==> src/rtl/sync_fifo_flopenrc.sv <==
// Single-clock valid/ready FIFO with synchronous flush and occupancy/almost-full status.
// Latency: one cycle from push to rd_valid (first-word fall-through, no empty-side bypass).
// Backpressure: wr_ready drops when full, during clear and during reset; no full-side pass-through.
module sync_fifo_flopenrc #(
    parameter int WIDTH = 32,
    parameter int DEPTH = 4,
    parameter int AFULL = DEPTH - 1
) (
    input  logic                       ph1,
    input  logic                       reset,
    input  logic                       clear,
    input  logic                       wr_valid,
    output logic                       wr_ready,
    input  logic [WIDTH-1:0]           wr_data,
    output logic                       rd_valid,
    input  logic                       rd_ready,
    output logic [WIDTH-1:0]           rd_data,
    output logic [$clog2(DEPTH+1)-1:0] count,
    output logic                       almost_full
);

    localparam int CW = $clog2(DEPTH + 1);
    localparam int PW = $clog2(DEPTH);

    localparam logic [CW-1:0] COUNT_FULL = CW'(DEPTH);
    localparam logic [CW-1:0] COUNT_AF   = CW'(AFULL);
    localparam logic [PW-1:0] PTR_LAST   = PW'(DEPTH - 1);

    logic [WIDTH-1:0] mem [DEPTH];
    logic [PW-1:0]    wptr;
    logic [PW-1:0]    rptr;
    logic [CW-1:0]    count_q;
    logic [CW-1:0]    count_nxt;
    logic             push;
    logic             pop;
    logic             active;

    // DEPTH need not be a power of two, so wrap on an explicit compare.
    function automatic logic [PW-1:0] ptr_inc(input logic [PW-1:0] p);
        return (p == PTR_LAST) ? '0 : p + PW'(1);
    endfunction

    // Handshakes depend only on registered state, reset and clear.
    assign active      = reset & ~clear;
    assign wr_ready    = active & (count_q != COUNT_FULL);
    assign rd_valid    = active & (count_q != '0);
    assign rd_data     = rd_valid ? mem[rptr] : '0;
    assign count       = count_q;
    assign almost_full = reset & (count_q >= COUNT_AF);

    assign push = wr_valid & wr_ready;
    assign pop  = rd_valid & rd_ready;

    always_comb begin
        count_nxt = count_q;
        unique case ({push, pop})
            2'b10:   count_nxt = count_q + CW'(1);
            2'b01:   count_nxt = count_q - CW'(1);
            default: count_nxt = count_q;
        endcase
    end

    always_ff @(posedge ph1) begin
        if (!reset) begin
            wptr    <= '0;
            rptr    <= '0;
            count_q <= '0;
        end else if (clear) begin
            wptr    <= '0;
            rptr    <= '0;
            count_q <= '0;
        end else begin
            if (push) wptr <= ptr_inc(wptr);
            if (pop)  rptr <= ptr_inc(rptr);
            count_q <= count_nxt;
        end
    end

    // Storage is deliberately unreset; push is already gated off by reset and clear.
    always_ff @(posedge ph1) begin
        if (push) mem[wptr] <= wr_data;
    end

endmodule

==> config.mk <==
export PLATFORM = ihp-sg13g2
export DESIGN_NAME = sync_fifo_flopenrc
export DESIGN_NICKNAME = d
export VERILOG_FILES = /design/src/rtl/sync_fifo_flopenrc.sv
export SDC_FILE = /design/constraint.sdc
export NUM_CORES = 1
export LEC_CHECK = 0
export BUFFER_PORTS_ARGS = -buffer_cell sg13g2_buf_2
export CAP_MARGIN = 0
export CORE_AREA = 20 20 182 185
export CTS_CLUSTER_DIAMETER = 40
export DETAILED_ROUTE_END_ITERATION = 6
export DIE_AREA = 0 0 202 205
export GPL_ROUTABILITY_DRIVEN = 0
export PLACE_DENSITY = 0.7
export SETUP_SLACK_MARGIN = 0.1
export SYNTH_ARGS = -nofsm -noshare
export SYNTH_HDL_FRONTEND = slang
export SYNTH_SLANG_ARGS = --single-unit
==> constraint.sdc <==
create_clock -name ph1 -period 1.4 [get_ports ph1]
set_clock_uncertainty 0.2 [all_clocks]
set_input_delay 0.28 -clock ph1 [delete_from_list [all_inputs] [get_ports ph1]]
set_output_delay 0.28 -clock ph1 [all_outputs]
set_load 0.05 [all_outputs]
### Yosys cells after proc, flatten, opt, wreduce, memory -nomap -nowiden

Memory sizes are Yosys's and may differ from the RTL's. A register that Yosys moved wholly into a read port is not among the register bits.
Index checks and enable logic that the tools add are counted.

* bits in registers: 7
* RAM bits: 128
* word-level logic and storage cells: 33
* memories kept: 1

Memories
* mem: words 4, bits a word 32, rd ports 1, clocked after memory_dff 1, write ports 1, line 29 `logic [WIDTH-1:0] mem [DEPTH];`

* add/sub/neg operators: 4
* $lt $le $gt $ge: 1
* equality and inequality tests: 5
* multiplexer cells: 8
* bitwise gates (word level): 8
* reductions and logical operators: 3

Operator list (count)
* $mux W32: 1
* $mux W2: 4
* $and A1 B1 Y1: 6
* $eq A2 B2 Y1 const B: 3
* $pmux W3 S2: 1
* $add A2 B1 Y2 const B: 2
* $add A3 B1 Y3 const B: 1
* $ge A3 B2 Y1 const B: 1
* $ne A3 B3 Y1 const B: 1
* $reduce_bool A3 Y1: 1
* $sub A3 B1 Y3 const B: 1
* $eq A2 B1 Y1 const B: 1
* $mux W1: 2
* $not A1 Y1: 2
* $reduce_bool A2 Y1: 1
* $reduce_or A2 Y1: 1

### Longest topological paths before layout

Gate-level depths: netlist (run 1).

* depth in word-level cells: 6
* mapped depth: 7
* gate-level depth less buffers: 4

### Least setup slack after synthesis (run 1)

Ideal clock, no wire load.

* path kind: register to output
* start: register count_q[2], in the netlist count[2]
* end: output rd_data[22]
* arrival: 1.305 ns
* required time: 0.920 ns
* path slack: -0.385 ns
* cell stages (with the launch flop): 7
* buffers on the path: 3
* cells stage by stage: dfrbpq_1 > buf_2 > or3_1 > and2_1 > buf_2 > buf_1 > and2_1

* cells in the longest elaborated chain, start to end: 3

Ends and longest elaborated chain
* start, declared: line 32 `logic [CW-1:0] count_q;`
* start signal, assigned: line 75 `count_q <= count_nxt;`
* $reduce_bool A3 Y1: line 46 `assign rd_valid = active & (count_q != '0);`
* $and A1 B1 Y1: line 46
* via rd_valid: line 15 `output logic rd_valid,`
* $mux W32: line 47 `assign rd_data = rd_valid ? mem[rptr] : '0;`
* end, declared: line 17 `output logic [WIDTH-1:0] rd_data,`

The timed path passes the listed nets, and every way through them passes these cells.

### Final worst setup path (run 1)

* start: register count_q[1], in the netlist count[1]
* end: output rd_data[27]

* cells in the longest elaborated chain, start to end: 3

Ends and longest elaborated chain (line)
* $reduce_bool A3 Y1: 46
* $and A1 B1 Y1: 46
* $mux W32: 47

Every way passes these cells.

==> results of run 1 <==
==> placed cells by master, fill, tap and decap left out, drive strengths merged <==
cell	instances
nor2	4
nand2	4
a21o	1
buf	197
nand4	3
xor2	1
a22oi	1
dfrbpq	137
dlygate4sd3	33
a21oi	7
nand2b	3
nand3	3
o21ai	3
and4	2
and2	34
inv	11
nor4	1
nor2b	5
mux4	32
or2	2
or3	1
tiehi	137
mux2	130
==> flip-flops by register name, summed over array words and instances, names as in the netlist, named ones only <==
signal and flops:
count 3, mem 128, rptr 2, wptr 2
==> worst max-delay path by stage <==
stage,startpoint,end
floorplan,clear,mem[0][10]
global placement,reset,rd_data[10]
detailed placement,reset,rd_data[10]
CTS,count[1],rd_data[10]
global route,count[0],rd_data[27]
finish,count[1],rd_data[27]
==> final cells by class <==
| type | instances | area (sq um) | share of cell area, % |
|---|---|---|---|
| multi-input cells | 237 | 4350 | 25.8 |
| flip-flops and latches | 137 | 6720 | 39.8 |
| repair buffers | 180 | 3230 | 19.2 |
| tie cells | 137 | 994 | 5.90 |
| clock buffers | 50 | 1510 | 8.96 |
| clock inverters | 9 | 49.0 | 0.291 |
| inverters | 2 | 10.9 | 0.0646 |
==> report_power, final <==
group          switching, mW  internal [mW]
registers              0.150           5.87
logic                  0.271          0.545
clock network           1.42           3.41
==> stage by stage <==
stage / area [sq um] / setup TNS (ns) / hold slack [ns] / instances / util, %
after floorplan: 13000 / -12.68 / 0.0848 / 547 / -
after global placement: 13800 / -10.95 / 0.108 / 645 / 53.6
after detailed placement: 13800 / -10.96 / 0.109 / 645 / 53.6
after CTS: 16600 / -10.25 / 0.0244 / 743 / 64.7
after global routing: 16900 / -14.19 / 0.0514 / 752 / 65.7
final: 16900 / -8.54 / 0.0567 / 752 / 65.7
==> logic make-up (layout without fill, tap and decap cells) <==
family / Yosys count / after routing / share of synthesized area (%)
compound gates: 12 / 12 / 1.03
xor+xnor: 1 / 1 / 0.125
buf+inv: 36 / 241 / 4.91
flops: 137 / 137 / 58.0
mux: 162 / 162 / 30.9
other cells: 1 / 137 / 0.0627
simple gates: 62 / 62 / 4.92
==> worst max-delay path, cell delays in order (launching register included) <==
cell and delay (ns):
dfrbpq_2 0.18, or3_1 0.17, and2_2 0.11, buf_8 0.10, buf_16 0.08, and2_2 0.09, buf_8 0.09
==> synthesized netlist by cell type (all sizes together) <==
cell,n
dfrbpq,137
mux2,130
and2,34
buf,34
mux4,32
a21oi,7
nor2b,5
nand2,4
nor2,4
nand2b,3
nand3,3
nand4,3
o21ai,3
and4,2
inv,2
or2,2
a21o,1
a22oi,1
nor4,1
or3,1
tiehi,1
xor2,1
==> metal layers <==
metal   up-vias  share of wire [%]  GRT usage, %  routed length, um
Metal1     2182                  -             -                  -
Metal2     1789                 57          17.4              11600
Metal5        -                  0             0                  0
Metal4        0               0.67             0                137
Metal3       34                 43          10.7               8730
==> repair_timing <==
item / 4_1_cts / 5_1_grt
setup buffers: 6 / 9
hold buffers: 33 / 0
pin swaps: 11 / 1
endpoints found under the setup margin: 47 / 167
hold endpoints to repair: 130 / 0
gates resized for setup: 93 / 24
==> summary.txt, run 1 <==
Setup path
  • Crit-path max FO: 8
  • Worst reg2reg endpoint: mem[1][6]
  • Worst setup SP type: flop
  • Flop-to-flop setup slack: 0.01 ns
  • Cells on worst reg2reg path: 8
  • WP data required: between 0.9 and 1 ns
  • Critical Path End Type: primary output
  • Arrival time of the worst setup path: roughly 1.2 ns
  • RR Startpoint: count[1]
  • Setup CP Type: flop to primary output

Placement
  • Post-DP HPWL: ~15000 um
  • Number of port buffers: 74
  • Worst slack, placed: -0.143 ns

Timing
  • Final Hold Fails: 0
  • Max-fanout violation count: 1
  • Max-slew violations: 0
  • Final worst-path cycle share: 119%
  • Worst-margin pin slew: about 0.19 ns
  • Tmin final: about 1.7 ns
  • Max_slew headroom: approximately 92%
  • Setup WS post-layout: -0.271 ns
  • RSZ-0062 raised after global routing: true
  • Fmax: 598 MHz
  • Final setup viols: 35

Routing
  • 1st-iter DRT viols: around 150
  • Routed WL per cell: 27.2 um
  • Routed Antenna Nets: 0
  • 1st-pass router iterations: 4
  • DRC Markers: 0
  • Via Count: 4005
  • Final WL: roughly 20000 um
  • Vias per inst: between 5 and 6

Global route
  • First-pass GRT wire length: between 30000 and 40000 um
  • Global route total overflow: 0
  • Initial antenna violation count: 0
  • Vias in the first global route: approximately 4500
  • Largest net degree at the start of global routing: 17
  • Tot GR Track Use: 6.84%

Die
  • Initial core utilization: ~45%
  • Core footprint: 25700 sq um
  • Die Wd: just over 200 um
  • Num rows: 42
  • Die H: 205 um
  • I/O pin count: between 70 and 80
  • Die area: 41400 sq um
  • Well Taps: 0

Synth
  • Mapped Area: between 10000 and 15000 sq um
  • Sequential cell area fraction in the yosys report: 58.0%
  • Yosys reg bits: 137
  • Fraction of synthesized cell area taken by the top area cell type: between 50% and 60%
  • Cell variety after synth: 27
  • Yosys top cell by area: dfrbpq_1
  • Syn Inst Count: just over 400
  • Post-Syn Area per Cell: 28.1 sq um
  • Yosys warns: 1
  • Area contributors post-synth: dfrbpq_1 (58%), mux2_1 (20%), mux4_1 (11%)

Final layout
  • Layout cell share with drive strength beyond 1: around 30%
  • # fillers: around 1100
  • Final nets: 781
  • P&R area growth vs syn: 45.7%
  • # diodes: 0

Power
  • Pleak: 737 nW
  • Pwr dens: 692 nW/um^2
  • Total power: roughly 12 mW
  • Maximum VDD drop: approximately 5.5 mV

Hold path
  • Hold Path Class: primary input to flop
  • Hold path endpoint: wptr[0]
  • Hold_sp: wr_valid
  • WHS Path Cells: 3

Flow run
  • Max cap viols: 0

Run status
  • Outcome: complete, but fails checks
  • Failing checks: fanout limit, setup timing

Clock tree
  • H-tree levels: 5
  • Clock tree buffer depth: 3
  • TritonCTS clock tree: built
  • CTS sink cnt: about 140
  • Root Driver: buf_8
  • Clk pin slew, worst setup/hold paths: approximately 0.030 ns
  • Skew-Pair Late Insertion Delay: ~0.37 ns
  • TritonCTS Buffers: 49
Note: power is estimated with default switching activity, not from simulation.
==> run 2: changes to the inputs <==
--- a/config.mk
+++ b/config.mk
@@ -7,12 +7,12 @@
 export LEC_CHECK = 0
 export BUFFER_PORTS_ARGS = -buffer_cell sg13g2_buf_2
 export CAP_MARGIN = 0
-export CORE_AREA = 20 20 182 185
+export CORE_AREA = 18 18 216 219
 export CTS_CLUSTER_DIAMETER = 40
 export DETAILED_ROUTE_END_ITERATION = 6
-export DIE_AREA = 0 0 202 205
+export DIE_AREA = 0 0 234 237
 export GPL_ROUTABILITY_DRIVEN = 0
-export PLACE_DENSITY = 0.7
+export PLACE_DENSITY = 0.52
 export SETUP_SLACK_MARGIN = 0.1
 export SYNTH_ARGS = -nofsm -noshare
 export SYNTH_HDL_FRONTEND = slang
==> run 2 against run 1 <==
Net effect:
- the run still ends with fanout limit, setup timing unresolved
- via count down 1.6%
- worst setup slack gained 0.00066 ns
- cell count up 0.40%
- count of clock-buffer cells in the layout unchanged
- first-iteration DRC count is 10% lower
- cell area is 1.9% higher
- combinational power increased by 2%
- sequential power barely moved
- critical endpoint is now rd_data[3]
- highest routed layer unchanged
==> summary.txt, run 2 (synthesis results as in run 1) <==
Clock tree
  • TritonCTS clock tree: built (unchanged)
  • Clock tree buffer depth: 3 (unchanged)
  • CTS sink cnt: 137 (unchanged)
  • H-tree levels: 5 (unchanged)
  • Skew-Pair Late Insertion Delay: 0.37 ns (about the same)
  • TritonCTS Buffers: 49 (unchanged)
  • Root Driver: buf_8 (unchanged)
  • Clk pin slew, worst setup/hold paths: 0.02 ns (was 0.03 ns)

Final layout
  • Max reg flops: 128 (unchanged)
  • P&R area growth vs syn: 48.4% (was 45.7%)
  • # diodes: 0 (unchanged)
  • Commonest non-fill, non-tap cell in the layout: tiehi (unchanged)
  • Final nets: 784 (was 781)
  • Largest register by flop count: mem (unchanged)
  • Layout cell share with drive strength beyond 1: 29.9% (was 29.5%)
  • Commonest cells after routing, fill and taps aside: tiehi (137), dfrbpq_1 (132), mux2_1 (130) (was tiehi (137), dfrbpq_1 (133), mux2_1 (130))

Timing
  • Worst-margin pin slew: 0.181 ns (was 0.192 ns)
  • Max-slew violations: 0 (unchanged)
  • Fin Setup TNS: -11.44 ns (was -8.54 ns)
  • Final worst-path cycle share: 119% (about the same)
  • Fmax: 599 MHz (was 598 MHz)
  • Max_slew headroom: 92.8% (was 92.3%)
  • Final setup viols: 149 (was 35)
  • Tmin final: 1.67 ns (about the same)
  • Final Hold Fails: 0 (unchanged)
  • Max-fanout violation count: 1 (unchanged)
  • Setup WS post-layout: -0.271 ns (about the same)
  • Hold_ws: 0.0477 ns (was 0.0567 ns)
  • RSZ-0062 raised after global routing: true (unchanged)

Power
  • Pleak: 1530 nW (was 737 nW)
  • Maximum VDD drop: 6.76 mV (was 5.50 mV)
  • Pwr dens: 682 nW/um^2 (was 692 nW/um^2)
  • Total power: 11.7 mW (about the same)

Global route
  • First-pass GRT wire length: 32400 um (was 32200 um)
  • Initial antenna violation count: 0 (unchanged)
  • Global route total overflow: 0 (unchanged)
  • Vias in the first global route: 4551 (was 4542)
  • Tot GR Track Use: 5.20% (was 6.84%)
  • Largest net degree at the start of global routing: 17 (unchanged)

Setup path
  • Setup CP Type: flop to primary output (unchanged)
  • Critical Path End Type: primary output (unchanged)
  • CP max-delay cell: mux4_1 (was dfrbpq_2)
  • Crit-path max FO: 6 (was 8)
  • Worst setup SP type: flop (unchanged)
  • WP data required: 0.92 ns (about the same)
  • CP max stage delay: 0.23 ns (was 0.18 ns)
  • Arrival time of the worst setup path: 1.19 ns (about the same)
  • Worst-path cell chain: buf_8 > buf_16 > mux4_1 > and2_2 > buf_8 (was or3_1 > and2_2 > buf_8 > buf_16 > and2_2 > buf_8)
  • Most used cell, CP: buf_8

Die
  • Core footprint: 38900 sq um (was 25700 sq um)
  • Initial core utilization: 29.8% (was 45.0%)
  • I/O pin count: 75 (unchanged)
  • Num rows: 52 (was 42)
  • Die H: 237 um (was 205 um)
  • Well Taps: 0 (unchanged)
  • Die area: 55500 sq um (was 41400 sq um)
  • Die Wd: 234 um (was 202 um)

Run status
  • Outcome: complete, but fails checks (unchanged)
  • Failing checks: fanout limit, setup timing (unchanged)

Flow run
  • Max cap viols: 0 (unchanged)

Routing
  • Metal4 wire length: 73 um (was 137 um)
  • 1st-pass router iterations: 4 (unchanged)
  • Vias per inst: 5.22 (was 5.33)
  • DRC Markers: 0 (unchanged)
  • Routed WL per cell: 28.3 um (was 27.2 um)
  • Via Count: 3939 (was 4005)
  • Final WL: 21400 um (was 20500 um)
  • Routed Antenna Nets: 0 (unchanged)
  • Metal2 wire length: 11700 um (was 11600 um)
  • 1st-iter DRT viols: 137 (was 153)
  • Metal3 wire length: 9610 um (was 8730 um)

Hold path
  • Hold Path Class: primary input to flop (unchanged)

Placement
  • Worst slack, placed: -0.156 ns (was -0.143 ns)
  • Post-DP HPWL: 15500 um (was 14800 um)
  • Number of port buffers: 74 (unchanged)
-- run 2: path summary, 6_finish.rpt --
kind / start / endpoint / slack [ns] / cells past startpoint
setup / recovery: flop / rd_data[3] / -0.27 / 5
hold / removal: wr_valid / count[0] / 0.05 / 3
setup reg to reg: count[2] / mem[0][12] / -0.06 / 9
hold reg to reg: mem[1][9] / mem[1][9] / 0.11 / 1
-- run 2: layout make-up --
| cell class | count | area (sq um) |
|---|---|---|
| Multi-Input combinational cell | 237 | 4360 |
| Clock inverter | 9 | 49.0 |
| Inverter | 2 | 10.9 |
| Sequential cell | 137 | 6720 |
| Fill cell | 2200 | 21700 |
| Clock buffer | 50 | 1510 |
| Timing Repair Buffer | 183 | 3530 |
| Tie cell | 137 | 994 |
-- run 2: per-stage QoR --
stage               utilization, %  instance area [sq um]  cells
floorplan                        -                  13000    547
global placement              35.6                  13900    642
detailed placement            35.6                  13900    642
CTS                           43.1                  16800    742
global route                  44.2                  17200    755
finish                        44.2                  17200    755
-- run 2: routing by layer --
metal	global-route usage, %	up-vias	share of wire, %
Metal2	12.7	1733	55
Metal1	-	2190	-
Metal5	0	-	0
Metal3	8.54	16	45
Metal4	0	0	0.34
-- run 2: repair_timing --
item	4_1_cts	5_1_grt
gates resized for setup	93	28
endpoints found under the hold margin	131	0
setup buffers	8	13
endpoints found under the setup margin	52	167
hold buffers	33	0
cloned	0	0
pin swaps	3	0
-- run 2: critical path, delay by kind of cell (launching register included) --
family / cells / cell delay [ns]
mux: 1 / 0.23
simple gates: 1 / 0.11
buf+inv: 3 / 0.29
flops: 1 / 0.20
-- run 2: report_power, final --
part           total [mW]  switching [mW]  internal, mW
Combinational       0.834           0.275         0.558
Sequential           6.02           0.146          5.87
Clock                4.86            1.45          3.41
==> run 3: changes to the inputs <==
--- a/config.mk
+++ b/config.mk
@@ -7,13 +7,13 @@
 export LEC_CHECK = 0
 export BUFFER_PORTS_ARGS = -buffer_cell sg13g2_buf_2
 export CAP_MARGIN = 0
-export CORE_AREA = 18 18 216 219
+export CORE_AREA = 18 18 226 209
 export CTS_CLUSTER_DIAMETER = 40
 export DETAILED_ROUTE_END_ITERATION = 6
-export DIE_AREA = 0 0 234 237
+export DIE_AREA = 0 0 244 227
 export GPL_ROUTABILITY_DRIVEN = 0
 export PLACE_DENSITY = 0.52
-export SETUP_SLACK_MARGIN = 0.1
+export SETUP_SLACK_MARGIN = 0.3
 export SYNTH_ARGS = -nofsm -noshare
 export SYNTH_HDL_FRONTEND = slang
 export SYNTH_SLANG_ARGS = --single-unit
==> run 3 against run 2 <==
Net effect:
- the run still ends with fanout limit, setup timing unresolved
- global-route usage grew 0.21 points
- maximum frequency shrank 3.6%
- total power up 0.17%
- cell count rose by 2.9%
- via count grew 2.2%
- sequential cell count unchanged
- critical endpoint is now rd_data[11]
- count of clock-buffer cells in the layout shrank 1
==> summary.txt, run 3 (synthesis results as in run 1) <==
Placement
  • Post-placement cell count: 645 (was 642)
  • Number of port buffers: 74 (unchanged)
  • Worst slack, placed: -0.221 ns (was -0.156 ns)
  • Post-DP HPWL: 15700 um (was 15500 um)

Final layout
  • Multi-input logic area: 4370 sq um (was 4360 sq um)
  • Commonest cells after routing, fill and taps aside: tiehi (137), dfrbpq_1 (133), mux2_1 (130) (was tiehi (137), dfrbpq_1 (132), mux2_1 (130))
  • Commonest non-fill, non-tap cell in the layout: tiehi (unchanged)
  • Max reg flops: 128 (unchanged)
  • Number of non-filler instances in the completed layout: 777 (was 755)
  • Final nets: 807 (was 784)
  • P&R area growth vs syn: 54.2% (was 48.4%)
  • Largest register by flop count: mem (unchanged)
  • # fillers: 2184 (was 2200)
  • FF/Latch Area: 6720 sq um (about the same)
  • Layout cell share with drive strength beyond 1: 30.6% (was 29.9%)
  • # diodes: 0 (unchanged)

Setup path
  • RR Startpoint: count[1] (was count[2])
  • Flop-to-flop setup slack: -0.20 ns (was -0.06 ns)
  • Cells on worst reg2reg path: 16 (was 9)
  • Setup CP Type: flop to primary output (unchanged)
  • Critical Path End Type: primary output (unchanged)
  • Worst setup SP type: flop (unchanged)
  • WP data required: 0.92 ns (about the same)
  • Worst Setup EP: rd_data[11] (was rd_data[3])
  • Worst Setup SP: count[1]
  • Worst reg2reg endpoint: wptr[1] (was mem[0][12])
  • Crit-path max FO: 5 (was 6)
  • Arrival time of the worst setup path: 1.25 ns (was 1.19 ns)

Timing
  • Worst-margin pin slew: 0.174 ns (was 0.181 ns)
  • Max-slew violations: 0 (unchanged)
  • Fmax: 577 MHz (was 599 MHz)
  • Final worst-path cycle share: 124% (was 119%)
  • Max_slew headroom: 93.0% (was 92.8%)
  • Setup WS post-layout: -0.333 ns (was -0.271 ns)
  • Max-fanout violation count: 1 (unchanged)
  • Tmin final: 1.73 ns (was 1.67 ns)
  • Final Hold Fails: 0 (unchanged)
  • RSZ-0062 raised after global routing: true (unchanged)
  • Final setup viols: 166 (was 149)
  • Hold_ws: 0.0410 ns (was 0.0477 ns)

Die
  • Die area: 55400 sq um (was 55500 sq um)
  • Core footprint: 39200 sq um (was 38900 sq um)
  • Initial core utilization: 29.5% (was 29.8%)
  • Die H: 227 um (was 237 um)
  • Num rows: 50 (was 52)
  • Die Wd: 244 um (was 234 um)
  • I/O pin count: 75 (unchanged)
  • Well Taps: 0 (unchanged)

Routing
  • DRC Markers: 0 (unchanged)
  • Via Count: 4026 (was 3939)
  • Final WL: 21900 um (was 21400 um)
  • Vias per inst: 5.18 (was 5.22)
  • Routed Antenna Nets: 0 (unchanged)
  • Routed WL per cell: 28.2 um (was 28.3 um)
  • 1st-pass router iterations: 4 (unchanged)
  • 1st-iter DRT viols: 96 (was 137)

Run status
  • Outcome: complete, but fails checks (unchanged)
  • Failing checks: fanout limit, setup timing (unchanged)

Global route
  • Initial antenna violation count: 0 (unchanged)
  • First-pass GRT wire length: 33600 um (was 32400 um)
  • Global route total overflow: 0 (unchanged)
  • Tot GR Track Use: 5.41% (was 5.20%)
  • Vias in the first global route: 4665 (was 4551)
  • Largest net degree at the start of global routing: 17 (unchanged)

Clock tree
  • H-tree levels: 5 (unchanged)
  • Clock tree buffer depth: 3 (unchanged)
  • Skew-Pair Late Insertion Delay: 0.37 ns (about the same)
  • Clk pin slew, worst setup/hold paths: 0.02 ns (about the same)
  • CTS sink cnt: 137 (unchanged)
  • Root Driver: buf_8 (unchanged)
  • TritonCTS clock tree: built (unchanged)
  • TritonCTS Buffers: 49 (unchanged)

Power
  • Reg power frac: 51.3% (was 51.4%)
  • Total power: 11.7 mW (about the same)
  • Internal power: 9.86 mW (was 9.84 mW)
  • Pwr dens: 658 nW/um^2 (was 682 nW/um^2)
  • Pleak: 1530 nW (about the same)
  • Maximum VDD drop: 6.88 mV (was 6.76 mV)
  • Sw Share: 15.9% (about the same)
  • Combinational power share: 7.4% (was 7.1%)
  • Sw Pwr: 1.87 mW (about the same)
  • Clock power share: 41.3% (was 41.5%)

Hold path
  • Hold Path Class: primary input to flop (unchanged)

Flow run
  • Max cap viols: 0 (unchanged)
run 3: cell types whose count changed in the layout (fill, tap and decap cells not counted), sizes merged:
| cell | previous run | this run |
|---|---|---|
| dlygate4sd3 | 33 | 36 |
| buf | 200 | 219 |
run 3: metal layers:
| metal | global-route usage (%) | up-vias | routed length [um] |
|---|---|---|---|
| Metal3 | 8.93 | 14 | 9640 |
| Metal5 | 0 | - | 0 |
| Metal1 | - | 2242 | - |
| Metal4 | 0 | 0 | 47 |
| Metal2 | 13.1 | 1770 | 12300 |
run 3: layout make-up:
class | instances | share of cell area (%)
clock buffer | 49 | 8.43
clock inverter | 9 | 0.275
inverter | 2 | 0.0610
multi-input combinational | 237 | 24.5
sequential | 137 | 37.7
tie | 137 | 5.57
timing repair buffer | 206 | 23.5
run 3: repair_timing:
item,in CTS,in global routing
setup buffers,22,16
pin swaps,15,12
endpoints found under the setup margin,171,174
hold buffers,36,0
resized for setup,139,35
hold endpoints to repair,132,0
run 3: worst min path at each step:
stage,to,start,cells after the start
5_1_grt,count[1],wr_valid,4
4_1_cts,count[0],rd_ready,4
6_report,count[2],rd_ready,4
3_3_place_gp,mem[0][30],mem[0][30],1
3_5_place_dp,mem[0][7],mem[0][7],1
2_1_floorplan,flop,rptr[0],1
run 3: power by group through the flow:
stage	Sequential, mW	Clock [mW]	Combinational, mW
global placement	6.04	0	0.702
detailed placement	6.06	0	0.708
global route	6.05	5.11	0.938
CTS	6.02	4.91	0.848
finish	6.02	4.85	0.864
floorplan	6.01	0	0.559
run 3: worst max-delay path: stages, from the launching register on:
cell and delay (ns):
dfrbpq_2 0.18, or3_1 0.18, and2_2 0.15, buf_8 0.11, buf_2 0.08, and2_2 0.09
buf_8 0.09
run 3: through the flow:
stage	instance area [sq um]	setup TNS [ns]	utilization [%]
global placement	13800	-19.67	35.1
finish	17800	-24.75	45.5
CTS	17300	-18.66	44.1
floorplan	13000	-12.68	-
detailed placement	13800	-20.22	35.1
global route	17800	-39.48	45.5
